--- src/rtl/div_pkg.sv ---
// div_pkg: shared types and constants for the axis_int_divider core
package div_pkg;
  localparam int DATA_W = 32;
  typedef enum logic [1:0] {IDLE, CALC, FIX, DONE} state_t;
  localparam int DIV_ITERS = 32;
  localparam int DIV_LATENCY = 34;
  localparam logic [31:0] DBZ_QUOT = 32'hFFFF_FFFF;
  localparam logic [31:0] INT_MIN = 32'h8000_0000;
endpackage

--- src/rtl/div_step.sv ---
// div_step: one combinational restoring radix-2 division iteration
module div_step #(
  parameter int W = 32
) (
  input  logic [W-1:0] rem,
  input  logic [W-1:0] dvs,
  input  logic         nb,
  output logic [W-1:0] rem_n,
  output logic         qb
);
  logic [W:0] sh, diff;
  assign sh = {rem, nb};
  assign diff = sh - {1'b0, dvs};
  assign qb = ~diff[W];
  assign rem_n = qb ? diff[W-1:0] : sh[W-1:0];
endmodule

--- src/rtl/axis_int_divider.sv ---
// axis_int_divider: iterative signed divider, fixed latency; DIVIDER_DBZ_FLAG_EN adds m_axis_dout_tuser
module axis_int_divider
  import div_pkg::*;
#(
  parameter int DATA_W = div_pkg::DATA_W
) (
  input  logic                  aclk,
  input  logic                  aresetn,
  input  logic                  s_axis_dividend_tvalid,
  input  logic [DATA_W-1:0]     s_axis_dividend_tdata,
  input  logic                  s_axis_divisor_tvalid,
  input  logic [DATA_W-1:0]     s_axis_divisor_tdata,
  output logic                  m_axis_dout_tvalid,
  output logic [2*DATA_W-1:0]   m_axis_dout_tdata
`ifdef DIVIDER_DBZ_FLAG_EN
  ,
  output logic                  m_axis_dout_tuser
`endif
);
  localparam int CW = $clog2(DATA_W);
  state_t state, state_n;
  logic [CW-1:0] cnt;
  logic [DATA_W-1:0] dvd, dvs, rem, raw, rem_n, abs_a, abs_b, q_fix, r_fix;
  logic qb, qneg, rneg, dbz, dbz_out, accept;
  logic [DATA_W-1:0] a, b;
  assign a = s_axis_dividend_tdata;
  assign b = s_axis_divisor_tdata;
  assign accept = s_axis_dividend_tvalid && s_axis_divisor_tvalid;
  assign abs_a = a[DATA_W-1] ? -a : a;
  assign abs_b = b[DATA_W-1] ? -b : b;
  assign q_fix = dbz ? '1 : qneg ? -dvd : dvd;
  assign r_fix = dbz ? raw : rneg ? -rem : rem;
  div_step #(.W(DATA_W)) u_step (
    .rem  (rem),
    .dvs  (dvs),
    .nb   (dvd[DATA_W-1]),
    .rem_n(rem_n),
    .qb   (qb)
  );
  // next state: accept only in IDLE, leave CALC once the last step is taken
  always_comb begin
    state_n = state;
    state_n = state == IDLE ? (accept ? CALC : IDLE) :
              state == CALC ? (cnt == '0 ? FIX : CALC) :
              state == FIX  ? DONE : IDLE;
  end
  // state register
  always_ff @(posedge aclk or negedge aresetn)
    if (!aresetn) state <= IDLE;
    else state <= state_n;
  // operand capture and iteration; dvd shifts dividend bits out and quotient bits in
  always_ff @(posedge aclk or negedge aresetn) begin
    if (!aresetn) begin
      dvd <= '0;
      dvs <= '0;
      rem <= '0;
      raw <= '0;
      cnt <= '0;
      qneg <= 1'b0;
      rneg <= 1'b0;
      dbz <= 1'b0;
    end else if (state == IDLE && accept) begin
      dvd <= abs_a;
      dvs <= abs_b;
      rem <= '0;
      raw <= a;
      cnt <= CW'(DATA_W - 1);
      qneg <= a[DATA_W-1] ^ b[DATA_W-1];
      rneg <= a[DATA_W-1];
      dbz <= b == '0;
    end else if (state == CALC) begin
      rem <= rem_n;
      dvd <= {dvd[DATA_W-2:0], qb};
      cnt <= cnt - 1'b1;
    end
  end
  // result register: written in FIX, held until the next result
  always_ff @(posedge aclk or negedge aresetn) begin
    if (!aresetn) begin
      m_axis_dout_tvalid <= 1'b0;
      m_axis_dout_tdata <= '0;
      dbz_out <= 1'b0;
    end else begin
      m_axis_dout_tvalid <= state == FIX;
      if (state == FIX) begin
        m_axis_dout_tdata <= {q_fix, r_fix};
        dbz_out <= dbz;
      end
    end
  end
`ifdef DIVIDER_DBZ_FLAG_EN
  assign m_axis_dout_tuser = dbz_out;
`else
  logic unused_dbz_out;
  assign unused_dbz_out = dbz_out;
`endif
endmodule

--- config.mk ---
export PLATFORM = asap7
export DESIGN_NAME = axis_int_divider
export DESIGN_NICKNAME = d
export VERILOG_FILES = /design/src/rtl/div_pkg.sv /design/src/rtl/div_step.sv /design/src/rtl/axis_int_divider.sv
export SDC_FILE = /design/constraint.sdc
export NUM_CORES = 1
export LEC_CHECK = 0
export ABC_CLOCK_PERIOD_IN_PS = 370
export BUFFER_PORTS_ARGS = -buffer_cell BUFx2_ASAP7_75t_R
export CORE_UTILIZATION = 41
export CORNER = BC
export DETAILED_ROUTE_END_ITERATION = 10
export GPL_ROUTABILITY_DRIVEN = 0
export PLACE_DENSITY = 0.64
export SYNTH_ARGS = -nofsm -noshare
export SYNTH_HDL_FRONTEND = slang
export SYNTH_HIERARCHICAL = 1
export SYNTH_MINIMUM_KEEP_SIZE = 0
export SYNTH_SLANG_ARGS = --single-unit
export TNS_END_PERCENT = 5
--- constraint.sdc ---
# times in ps, capacitances in fF
create_clock -name aclk -period 370 [get_ports aclk]
set_clock_uncertainty 10 [all_clocks]
set_input_delay 0 -clock aclk [delete_from_list [all_inputs] [get_ports aclk]]
set_output_delay 0 -clock aclk [all_outputs]
set_load 1 [all_outputs]
==> flow_summary_export.csv, run 1 <==
group,metric,value,unit
cells_and_area,utilization,50.2,%
power_and_ir_drop,p_per_area,21700,nW/µm²
critical_path,crit_arrival,402,ps
run_status,status,"finished, final reports clean",
grt,grtUsageTotal,10.4,%
grt,grt_pass1_wl,9.25,mm
placed_design,dp_hpwl,4.30,mm
placed_design,placed_cell_area,256,µm²
synthesis,ys_types,48,
timing,finalCritPeriodShare,96.0,%
drt,firstDrtPassIters,4,
drt,num_vias,19688,
timing,drv_slew,0,
timing,fmax,2810,MHz
cells_and_area,drive_above_1_share,43.2,%
cts,numClockSinks,202,
critical_path,cp-startpoint,"dvd[31]",
critical_path,worstPathMaxFanout,24,
power_and_ir_drop,peakVddDrop,6.18,mV
drt,routedWlPerCell,2.34,µm
grt,globalRoute.busiestLayer,"M2",
drt,drtIter0Drc,428,
critical_path,crit_required,417,ps
timing,tightestPinTransition,170,ps
timing,max-slew-margin-rel,46.8,%
grt,gr-usage-m3,22.5,%
cts,clk_pin_slew_worst_paths,11,ps
grt,grt_pass1_vias,17421,
critical_path,critical_path_class,"flop to flop",
synthesis,avgSynthCellArea,0.133,µm²
placed_design,pre_cts_slack,2.04,ps
floorplan,die-area,678,µm²
cells_and_area,fin_nets,2464,
drt,post_drt_via_cell_ratio,7.64,
floorplan,start_util,41.6,%
synthesis,syn_area,237,µm²
cells_and_area,regArea,76.6,µm²
critical_path,reg2reg_setup_slack,15,ps
cells_and_area,final_cell_mix,"BUFx2, INVx1, DFFASRHQNx1, TIEHIx1, AO21x1",
cells_and_area,design_area,286,µm²
run,max_cap_viol_count,0,
cts,root_buffer,"BUFx8",
synthesis,yosys_warnings,33,
floorplan,coreArea,570,µm²
critical_path,startpoint_type,"flop",
synthesis,ys_ff_latch,202,
cells_and_area,multiInputGateArea,142,µm²
cts,h-tree-depth,1,
grt,m4_usage,1.78,%
cells_and_area,final_common_cell,"BUFx2",
cells_and_area,diodes,0,
grt,overflow,0,
timing,worst_slack,14.7,ps
timing,fin_setup_tns,0,ps
drt,ant_nets,0,
timing,rsz0062_at_grt,"no",
synthesis,synthCells,1775,
floorplan,chipWidth,26.0,µm
synthesis,ys_seq_area_share,32.3,%
floorplan,die_h,26.0,µm
timing,hold_viol,0,
cts,cts_tree,"built",
power_and_ir_drop,p_leak,172,nW
timing,fin_crit,355,ps
cts,clock_path_buffers,3,
cells_and_area,stdcell_count,2577,
critical_path,r2r-end,"rem[28]",
critical_path,reg2reg_from,"dvd[31]",
cts,clkLatencyLatePin,64,ps
cells_and_area,area_growth,20.9,%
timing,setup_violations,0,
drt,routed_wl,6.04,mm
critical_path,endpoint_kind,"flop",
grt,grt_max_degree,82,
grt,use_m2,24.8,%
critical_path,ff2ff_path_depth,14,
cts,cts_buffers,14,
hold_path,hold_class,"input port to async pin",
placed_design,placed_cells,2219,
critical_path,cp-endpoint,"rem[28]",
drt,drcViolationCount,0,
floorplan,std_cell_rows,88,
floorplan,ios,133,
placed_design,io_buffers,132,
cells_and_area,n_fill_cell,2894,
## synthesized netlist by cell type, drive strengths merged
cell type | count | area share [%]
AND2 | 97 | 3.6
AND3 | 106 | 3.9
AND4 | 51 | 2.2
AND5 | 19 | 0.94
AO21 | 147 | 5.4
AO211 | 3 | 0.30
AO22 | 4 | 0.22
AO221 | 20 | 1.2
AO31 | 9 | 0.89
AO32 | 42 | 2.1
AOI21 | 33 | 1.6
AOI211 | 12 | 0.89
AOI22 | 34 | 2.1
AOI221 | 11 | 0.95
BUF | 118 | 3.9
DFFASRHQN | 202 | 32
FA | 1 | 0.086
INV | 205 | 3.8
MAJ | 21 | 1.2
NAND2 | 67 | 2.5
NAND3 | 1 | 0.068
NOR2 | 49 | 1.8
NOR3 | 5 | 0.34
OA21 | 80 | 3.4
OA211 | 41 | 2.0
OA22 | 3 | 0.18
OA31 | 18 | 1.7
OAI21 | 31 | 1.5
OAI22 | 4 | 0.25
OR2 | 48 | 1.8
OR3 | 61 | 2.3
OR4 | 42 | 1.8
OR5 | 12 | 0.59
TIEHI | 1 | 0.018
XNOR2 | 139 | 9.5
XOR2 | 38 | 2.6
## cells by family after synthesis
kind of cell / count (synthesis) / share of synthesized area, %
compound gates: 492 / 24.8
xor+xnor: 177 / 12.1
fa+ha+maj: 22 / 1.25
buf+inv: 323 / 7.65
flops: 202 / 32.3
other cells: 1 / 0.0185
simple gates: 558 / 21.8
## sequential cells by signal, summed over array words and instances, names as in the netlist
name / flops
m_axis_dout_tdata: 64
dvd: 32
cnt: 5
qneg: 1
dvs: 32
m_axis_dout_tvalid: 1
rem: 32
rneg: 1
dbz: 1
raw: 31
state: 2
## what timing repair did
| item | in CTS | in global routing |
|---|---|---|
| setup buffers | 0 | 1 |
| endpoints found under the setup margin | 1 | 27 |
| endpoints found under the hold margin | 301 | 0 |
| hold buffers | 334 | 0 |
| pin swaps | 1 | 1 |
| cloned | 1 | 0 |
| gates resized for setup | 0 | 5 |
## cell type report
class | count | share of cell area (%)
clock buffer | 20 | 1.78
clock inverter | 2 | 0.0611
inverter | 205 | 3.14
multi-input combinational | 1250 | 49.7
sequential | 202 | 26.8
tap | 176 | 1.79
tie | 202 | 3.09
timing repair buffer | 520 | 13.7
## through the flow
step	hold slack, ps	total power [mW]
floorplan	-26.9	4.86
global placement	4.12	5.26
detailed placement	6.04	5.30
CTS	0.866	6.18
global route	0.652	6.41
finish	1.50	6.22
## worst max-delay path, stage by stage, from the launching register on
cell,delay [ps]
DFFASRHQNx1,45
INVx2,12
INVx1,10
AND2x2,18
FAx1,24
MAJx2,23
OA211x2,19
OR3x1,16
AO21x2,21
AND4x2,35
NOR3x1,15
BUFx6f,22
OR5x1,36
XNOR2x1,16
AO32x1,24
## how the worst min path moves through the flow
stage | startpoint | depth (start not counted) | slack [ps] | to
final | aresetn | 6 | 2 | rem[0]
after global routing | s_axis_divisor_tdata[12] | 7 | 0.7 | dvs[12]
after CTS | s_axis_divisor_tdata[12] | 7 | 0.9 | dvs[12]
after detailed placement | aresetn | 1 | 6 | dvs[3]
after global placement | aresetn | 1 | 4 | dvs[2]
after floorplan | aresetn | 0 | -27 | cnt[0]
## metal layers
| metal | wire, µm | up-vias |
|---|---|---|
| M4 | 574 | 123 |
| M7 | 0 | - |
| M6 | 0 | 0 |
| M5 | 119 | 0 |
| M2 | 2260 | 10975 |
| M1 | - | 7264 |
| M3 | 3080 | 1326 |
## power by group
part | internal [mW] | total (mW) | switching (mW)
logic | 2.27 | 4.06 | 1.79
registers | 1.16 | 1.47 | 0.312
clock network | 0.384 | 0.690 | 0.306
total | 3.81 | 6.22 | 2.41
Note: power is estimated with default switching activity, not from simulation.
==> run 2: changes to the inputs <==
--- a/config.mk
+++ b/config.mk
@@ -11,6 +11,7 @@
 export CORNER = BC
 export DETAILED_ROUTE_END_ITERATION = 10
 export GPL_ROUTABILITY_DRIVEN = 0
+export GPL_TIMING_DRIVEN = 0
 export PLACE_DENSITY = 0.64
 export SYNTH_ARGS = -nofsm -noshare
 export SYNTH_HDL_FRONTEND = slang
==> flow_summary_export.csv, run 2 (same netlist as run 1, synthesis figures left out) <==
group,metric,value,unit
floorplan,die_h,26.0,µm
placed_design,io_buffers,129,
run_status,violations,"hold timing",
drt,drtIter0Drc,412,
grt,grtUsageTotal,11.5,%
placed_design,dp_hpwl,5.00,mm
power_and_ir_drop,pwr-share-seq,22.9,%
cells_and_area,utilization,51.3,%
cells_and_area,design_area,292,µm²
drt,firstDrtPassIters,4,
critical_path,worstPathMaxFanout,6,
critical_path,startpoint_type,"flop",
cells_and_area,fin_nets,2532,
drt,drcViolationCount,0,
timing,drv_slew,0,
power_and_ir_drop,switching_share,38.8,%
cells_and_area,largest_register_ff_count,64,
critical_path,critical_path_class,"flop to flop",
hold_path,hold_class,"input port to async pin",
power_and_ir_drop,p_per_area,21600,nW/µm²
power_and_ir_drop,p_total,6.33,mW
timing,worst_hold_slack,-0.625,ps
timing,setup_violations,0,
placed_design,placed_cell_area,261,µm²
cts,clock_path_buffers,3,
cts,h-tree-depth,1,
cells_and_area,final_common_cell,"BUFx2",
floorplan,die-area,678,µm²
grt,grt_pass1_wl,9.94,mm
timing,tightestPinTransition,144,ps
drt,post_drt_via_cell_ratio,7.57,
timing,fin_crit,366,ps
critical_path,crit_arrival,402,ps
timing,fin_setup_tns,0,ps
drt,routed_wl,6.66,mm
drt,num_vias,20045,
cts,clk_pin_slew_worst_paths,13,ps
run,max_cap_viol_count,0,
cts,clkLatencyLatePin,64,ps
cells_and_area,diodes,0,
cells_and_area,stdcell_count,2647,
timing,hold_viol,1,
power_and_ir_drop,pwr-share-comb,65.5,%
power_and_ir_drop,pwr-share-clk,11.6,%
cts,cts_buffers,14,
timing,rsz0062_at_grt,"yes",
grt,grt_max_degree,77,
cells_and_area,drive_above_1_share,45.1,%
timing,worst_slack,3.61,ps
placed_design,pre_cts_slack,-29.4,ps
floorplan,start_util,41.6,%
cells_and_area,top_register,"m_axis_dout_tdata",
grt,grt_pass1_vias,17920,
timing,fmax,2730,MHz
critical_path,endpoint_kind,"flop",
timing,finalCritPeriodShare,99.0,%
cts,root_buffer,"BUFx8",
floorplan,coreArea,570,µm²
power_and_ir_drop,peakVddDrop,7.08,mV
cells_and_area,n_fill_cell,3018,
critical_path,reg2reg_setup_slack,4,ps
placed_design,placed_cells,2284,
cts,cts_tree,"built",
cells_and_area,area_growth,23.5,%
power_and_ir_drop,p_leak,178,nW
floorplan,chipWidth,26.0,µm
floorplan,std_cell_rows,88,
drt,ant_nets,0,
run_status,status,"complete, but fails checks",
cts,numClockSinks,202,
cells_and_area,final_cell_mix,"BUFx2, DFFASRHQNx1, TIEHIx1, INVx1, AO21x1",
power_and_ir_drop,intPower,3.87,mW
drt,routedWlPerCell,2.52,µm
critical_path,crit_required,406,ps
power_and_ir_drop,p_switching,2.46,mW
floorplan,ios,133,
timing,max-slew-margin-rel,54.9,%
grt,overflow,0,
==> run 2: power groups by stage <==
stage,registers [mW],logic (mW),clock network [mW]
CTS,1.45,4.09,0.739
global route,1.46,4.29,0.762
finish,1.45,4.15,0.735
floorplan,1.41,3.46,0
global placement,1.47,3.82,0
detailed placement,1.47,3.85,0
==> run 2: layout make-up <==
class | count | area [µm²] | share of cell area, %
Tie cell | 202 | 8.84 | 3.02
Timing Repair Buffer | 471 | 35.4 | 12.1
Clock buffer | 22 | 5.61 | 1.92
Tap cell | 176 | 5.13 | 1.76
Inverter | 205 | 9.13 | 3.12
Multi-Input combinational cell | 1249 | 142 | 48.7
Buffer | 118 | 9.27 | 3.17
Clock inverter | 2 | 0.175 | 0.0599
Sequential cell | 202 | 76.6 | 26.2
==> run 2: worst max-delay path, cell delays in order, from the launching register on <==
cell and delay, ps:
DFFASRHQNx1 54, INVx2 11, INVx2 8, AND2x4 15
FAx1 18, MAJx2 26, OA211x2 22, OR3x1 24
AO21x2 22, AND4x2 20, OR3x1 27, BUFx6f 17
OA211x2 27, XOR2x2 24, AO32x1 18
==> run 2: what timing repair did <==
item | CTS | global route
gates resized for setup | 11 | 6
setup buffers | 7 | 6
hold buffers | 326 | 0
pin swaps | 7 | 10
endpoints found under the setup margin | 33 | 25
endpoints found under the hold margin | 171 | 0
==> run 2: worst paths after layout <==
| check | from | endpoint | cells after the start |
|---|---|---|---|
| max reg2reg | dvd[31] | rem[9] | 14 |
| min in group aclk | s_axis_dividend_tdata[30] | dvd[30] | 8 |
| min | aresetn | dvs[1] | 6 |
| max | dvd[31] | rem[9] | 14 |
| max in group asynchronous | aresetn | m_axis_dout_tdata[13] | 8 |
| min reg2reg | m_axis_dout_tdata[57] | m_axis_dout_tdata[57] | 1 |
==> run 2: metal layers <==
| layer | track usage [%] | share of wire (%) | routed length [µm] | up-vias |
|---|---|---|---|---|
| M1 | - | - | - | 7395 |
| M2 | 25.9 | 36 | 2370 | 11228 |
| M3 | 25.8 | 53 | 3510 | 1320 |
| M4 | 2.62 | 10 | 669 | 98 |
| M5 | 1.33 | 1.6 | 108 | 4 |
| M6 | 0 | 0.030 | 2 | 0 |
| M7 | 0 | 0 | 0 | - |
==> run 3: changes to the inputs <==
--- a/config.mk
+++ b/config.mk
@@ -7,12 +7,14 @@
 export LEC_CHECK = 0
 export ABC_CLOCK_PERIOD_IN_PS = 370
 export BUFFER_PORTS_ARGS = -buffer_cell BUFx2_ASAP7_75t_R
+export CORE_ASPECT_RATIO = 0.8
 export CORE_UTILIZATION = 41
 export CORNER = BC
 export DETAILED_ROUTE_END_ITERATION = 10
 export GPL_ROUTABILITY_DRIVEN = 0
 export GPL_TIMING_DRIVEN = 0
 export PLACE_DENSITY = 0.64
+export REMOVE_ABC_BUFFERS = 1
 export SYNTH_ARGS = -nofsm -noshare
 export SYNTH_HDL_FRONTEND = slang
 export SYNTH_HIERARCHICAL = 1
==> flow_summary_export.csv, run 3 (same netlist as run 1, synthesis figures left out) <==
group,metric,value,unit
run_status,status,"complete, but fails checks",
run_status,violations,"hold timing, setup timing",
critical_path,cpPeakStageDelay,59,ps
floorplan,coreArea,572,µm²
run,max_cap_viol_count,0,
timing,drv_slew,0,
timing,setup_violations,32,
hold_path,hold_class,"input port to async pin",
timing,fin_setup_tns,-366,ps
floorplan,ios,133,
grt,grt_pass1_wl,9.05,mm
placed_design,dp_hpwl,4.10,mm
critical_path,crit_arrival,428,ps
timing,hold_viol,2,
drt,drcViolationCount,0,
grt,grt_max_degree,72,
grt,grtUsageTotal,10.1,%
floorplan,std_cell_rows,79,
cts,cts_tree,"built",
drt,post_drt_via_cell_ratio,7.65,
floorplan,die_h,23.5,µm
floorplan,chipWidth,28.9,µm
cts,clkLatencyLatePin,65,ps
timing,worst_hold_slack,-0.0511,ps
placed_design,io_buffers,132,
timing,rsz0062_at_grt,"yes",
cells_and_area,area_growth,21.0,%
timing,max-slew-margin-rel,15.4,%
critical_path,worstPathMaxFanout,7,
cells_and_area,top_register,"m_axis_dout_tdata",
cells_and_area,largest_register_ff_count,64,
timing,fin_crit,392,ps
critical_path,endpoint_kind,"flop",
cells_and_area,drive_above_1_share,42.8,%
timing,fmax,2550,MHz
floorplan,start_util,41.4,%
cells_and_area,fin_nets,2423,
cells_and_area,final_common_cell,"BUFx2",
critical_path,startpoint_type,"flop",
power_and_ir_drop,p_per_area,21400,nW/µm²
drt,routedWlPerCell,2.31,µm
grt,grt_pass1_vias,17646,
cts,root_buffer,"BUFx8",
floorplan,die-area,678,µm²
cells_and_area,utilization,50.1,%
cts,h-tree-depth,1,
critical_path,ff2ff_path_depth,13,
grt,overflow,0,
critical_path,critical_path_class,"flop to flop",
critical_path,crit_required,406,ps
power_and_ir_drop,peakVddDrop,6.34,mV
timing,finalCritPeriodShare,106,%
drt,firstDrtPassIters,4,
cts,numClockSinks,202,
timing,tightestPinTransition,271,ps
critical_path,worst_path_max_delay_cell,"DFFASRHQNx1",
cts,clock_path_buffers,3,
power_and_ir_drop,p_leak,173,nW
drt,routed_wl,5.91,mm
drt,num_vias,19582,
cells_and_area,diodes,0,
timing,worst_slack,-21.8,ps
drt,drtIter0Drc,461,
critical_path,path_cells,"INVx2 > INVx2 > AND2x4 > FAx1 > MAJx2 > OA211x2 > OR3x1 > AO21x2 > AND4x2 > OAI21x1 > OA211x2 > XOR2x2 > AO32x1",
cells_and_area,final_cell_mix,"BUFx2, DFFASRHQNx1, TIEHIx1, INVx1, AO21x1",
drt,ant_nets,0,
cts,cts_buffers,14,
cts,clk_pin_slew_worst_paths,14,ps
==> run 3: cell count changes in the layout (fill, tap and decap cells not counted), sizes merged <==
cell     delta
BUF       -113
OA21        +1
NOR3        +1
CKINVDC     +1
INV         -1
OR4         +1
==> run 3: where the power goes <==
group / internal, mW / switching, mW / total [mW] / leakage [nW]
registers: 1.16 / 0.375 / 1.53 / 24.7
clock network: 0.385 / 0.321 / 0.706 / 5.23
logic: 2.21 / 1.69 / 3.90 / 143
total: 3.75 / 2.38 / 6.13 / 173
==> run 3: stage by stage <==
step / hold slack [ps] / total power, mW / setup slack [ps] / instance area, µm² / std cells
after global placement: 8.96 / 5.20 / -458 / 252 / 2188
after detailed placement: 1.12 / 5.20 / -98.4 / 255 / 2199
after floorplan: -26.9 / 4.79 / -298 / 236 / 1858
after CTS: 0.333 / 6.08 / -22.9 / 285 / 2550
after global routing: 0.0741 / 6.33 / -26.2 / 287 / 2559
final: -0.0511 / 6.13 / -21.8 / 287 / 2559
==> run 3: routing by layer <==
layer | global-route usage, % | vias to the layer above | routed length, µm
M7 | 0 | - | 0
M6 | 0 | 0 | 0
M5 | 1.71 | 2 | 145
M4 | 2.58 | 140 | 695
M3 | 19.2 | 1282 | 2740
M2 | 25.9 | 10982 | 2340
M1 | - | 7176 | -
==> run 3: area by class of cell <==
class	count	area [µm²]
Clock buffer	21	5.12
Clock inverter	2	0.467
Fill cell	3108	286
Inverter	205	9.14
Multi-Input combinational cell	1252	143
Sequential cell	202	76.6
Tap cell	198	5.77
Tie cell	202	8.84
Timing Repair Buffer	477	37.8
==> run 3: worst max-delay path: cells and delay by family, from the launching register on <==
kind                       cells  cell delay, ps
buffers and inverters          2              23
DFF                            1              59
and+or+nand+nor                3              72
xor gates and xnor gates       1              24
adders and majority gates      2              47
AOI/OAI and AO/OA              5             128
==> run 3: final timing paths <==
path                       slack (ps)               endpoint                     start
hold reg to reg                    29  m_axis_dout_tdata[53]     m_axis_dout_tdata[53]
max in group asynchronous         198  m_axis_dout_tdata[22]                   aresetn
min in group aclk                   2                 raw[1]  s_axis_dividend_tdata[1]
hold / removal                  -0.05                 dvs[1]                   aresetn
setup / recovery                  -22                 rem[9]                   dvd[31]
setup reg to reg                  -22                 rem[9]                   dvd[31]
==> run 3: repair_timing <==
item | in CTS | in global routing
gates cloned | 1 | 2
gates resized for setup | 12 | 4
endpoints found under the hold margin | 170 | 1
pin swaps | 20 | 28
setup buffers | 3 | 6
endpoints found under the setup margin | 127 | 37
hold buffers | 324 | 1
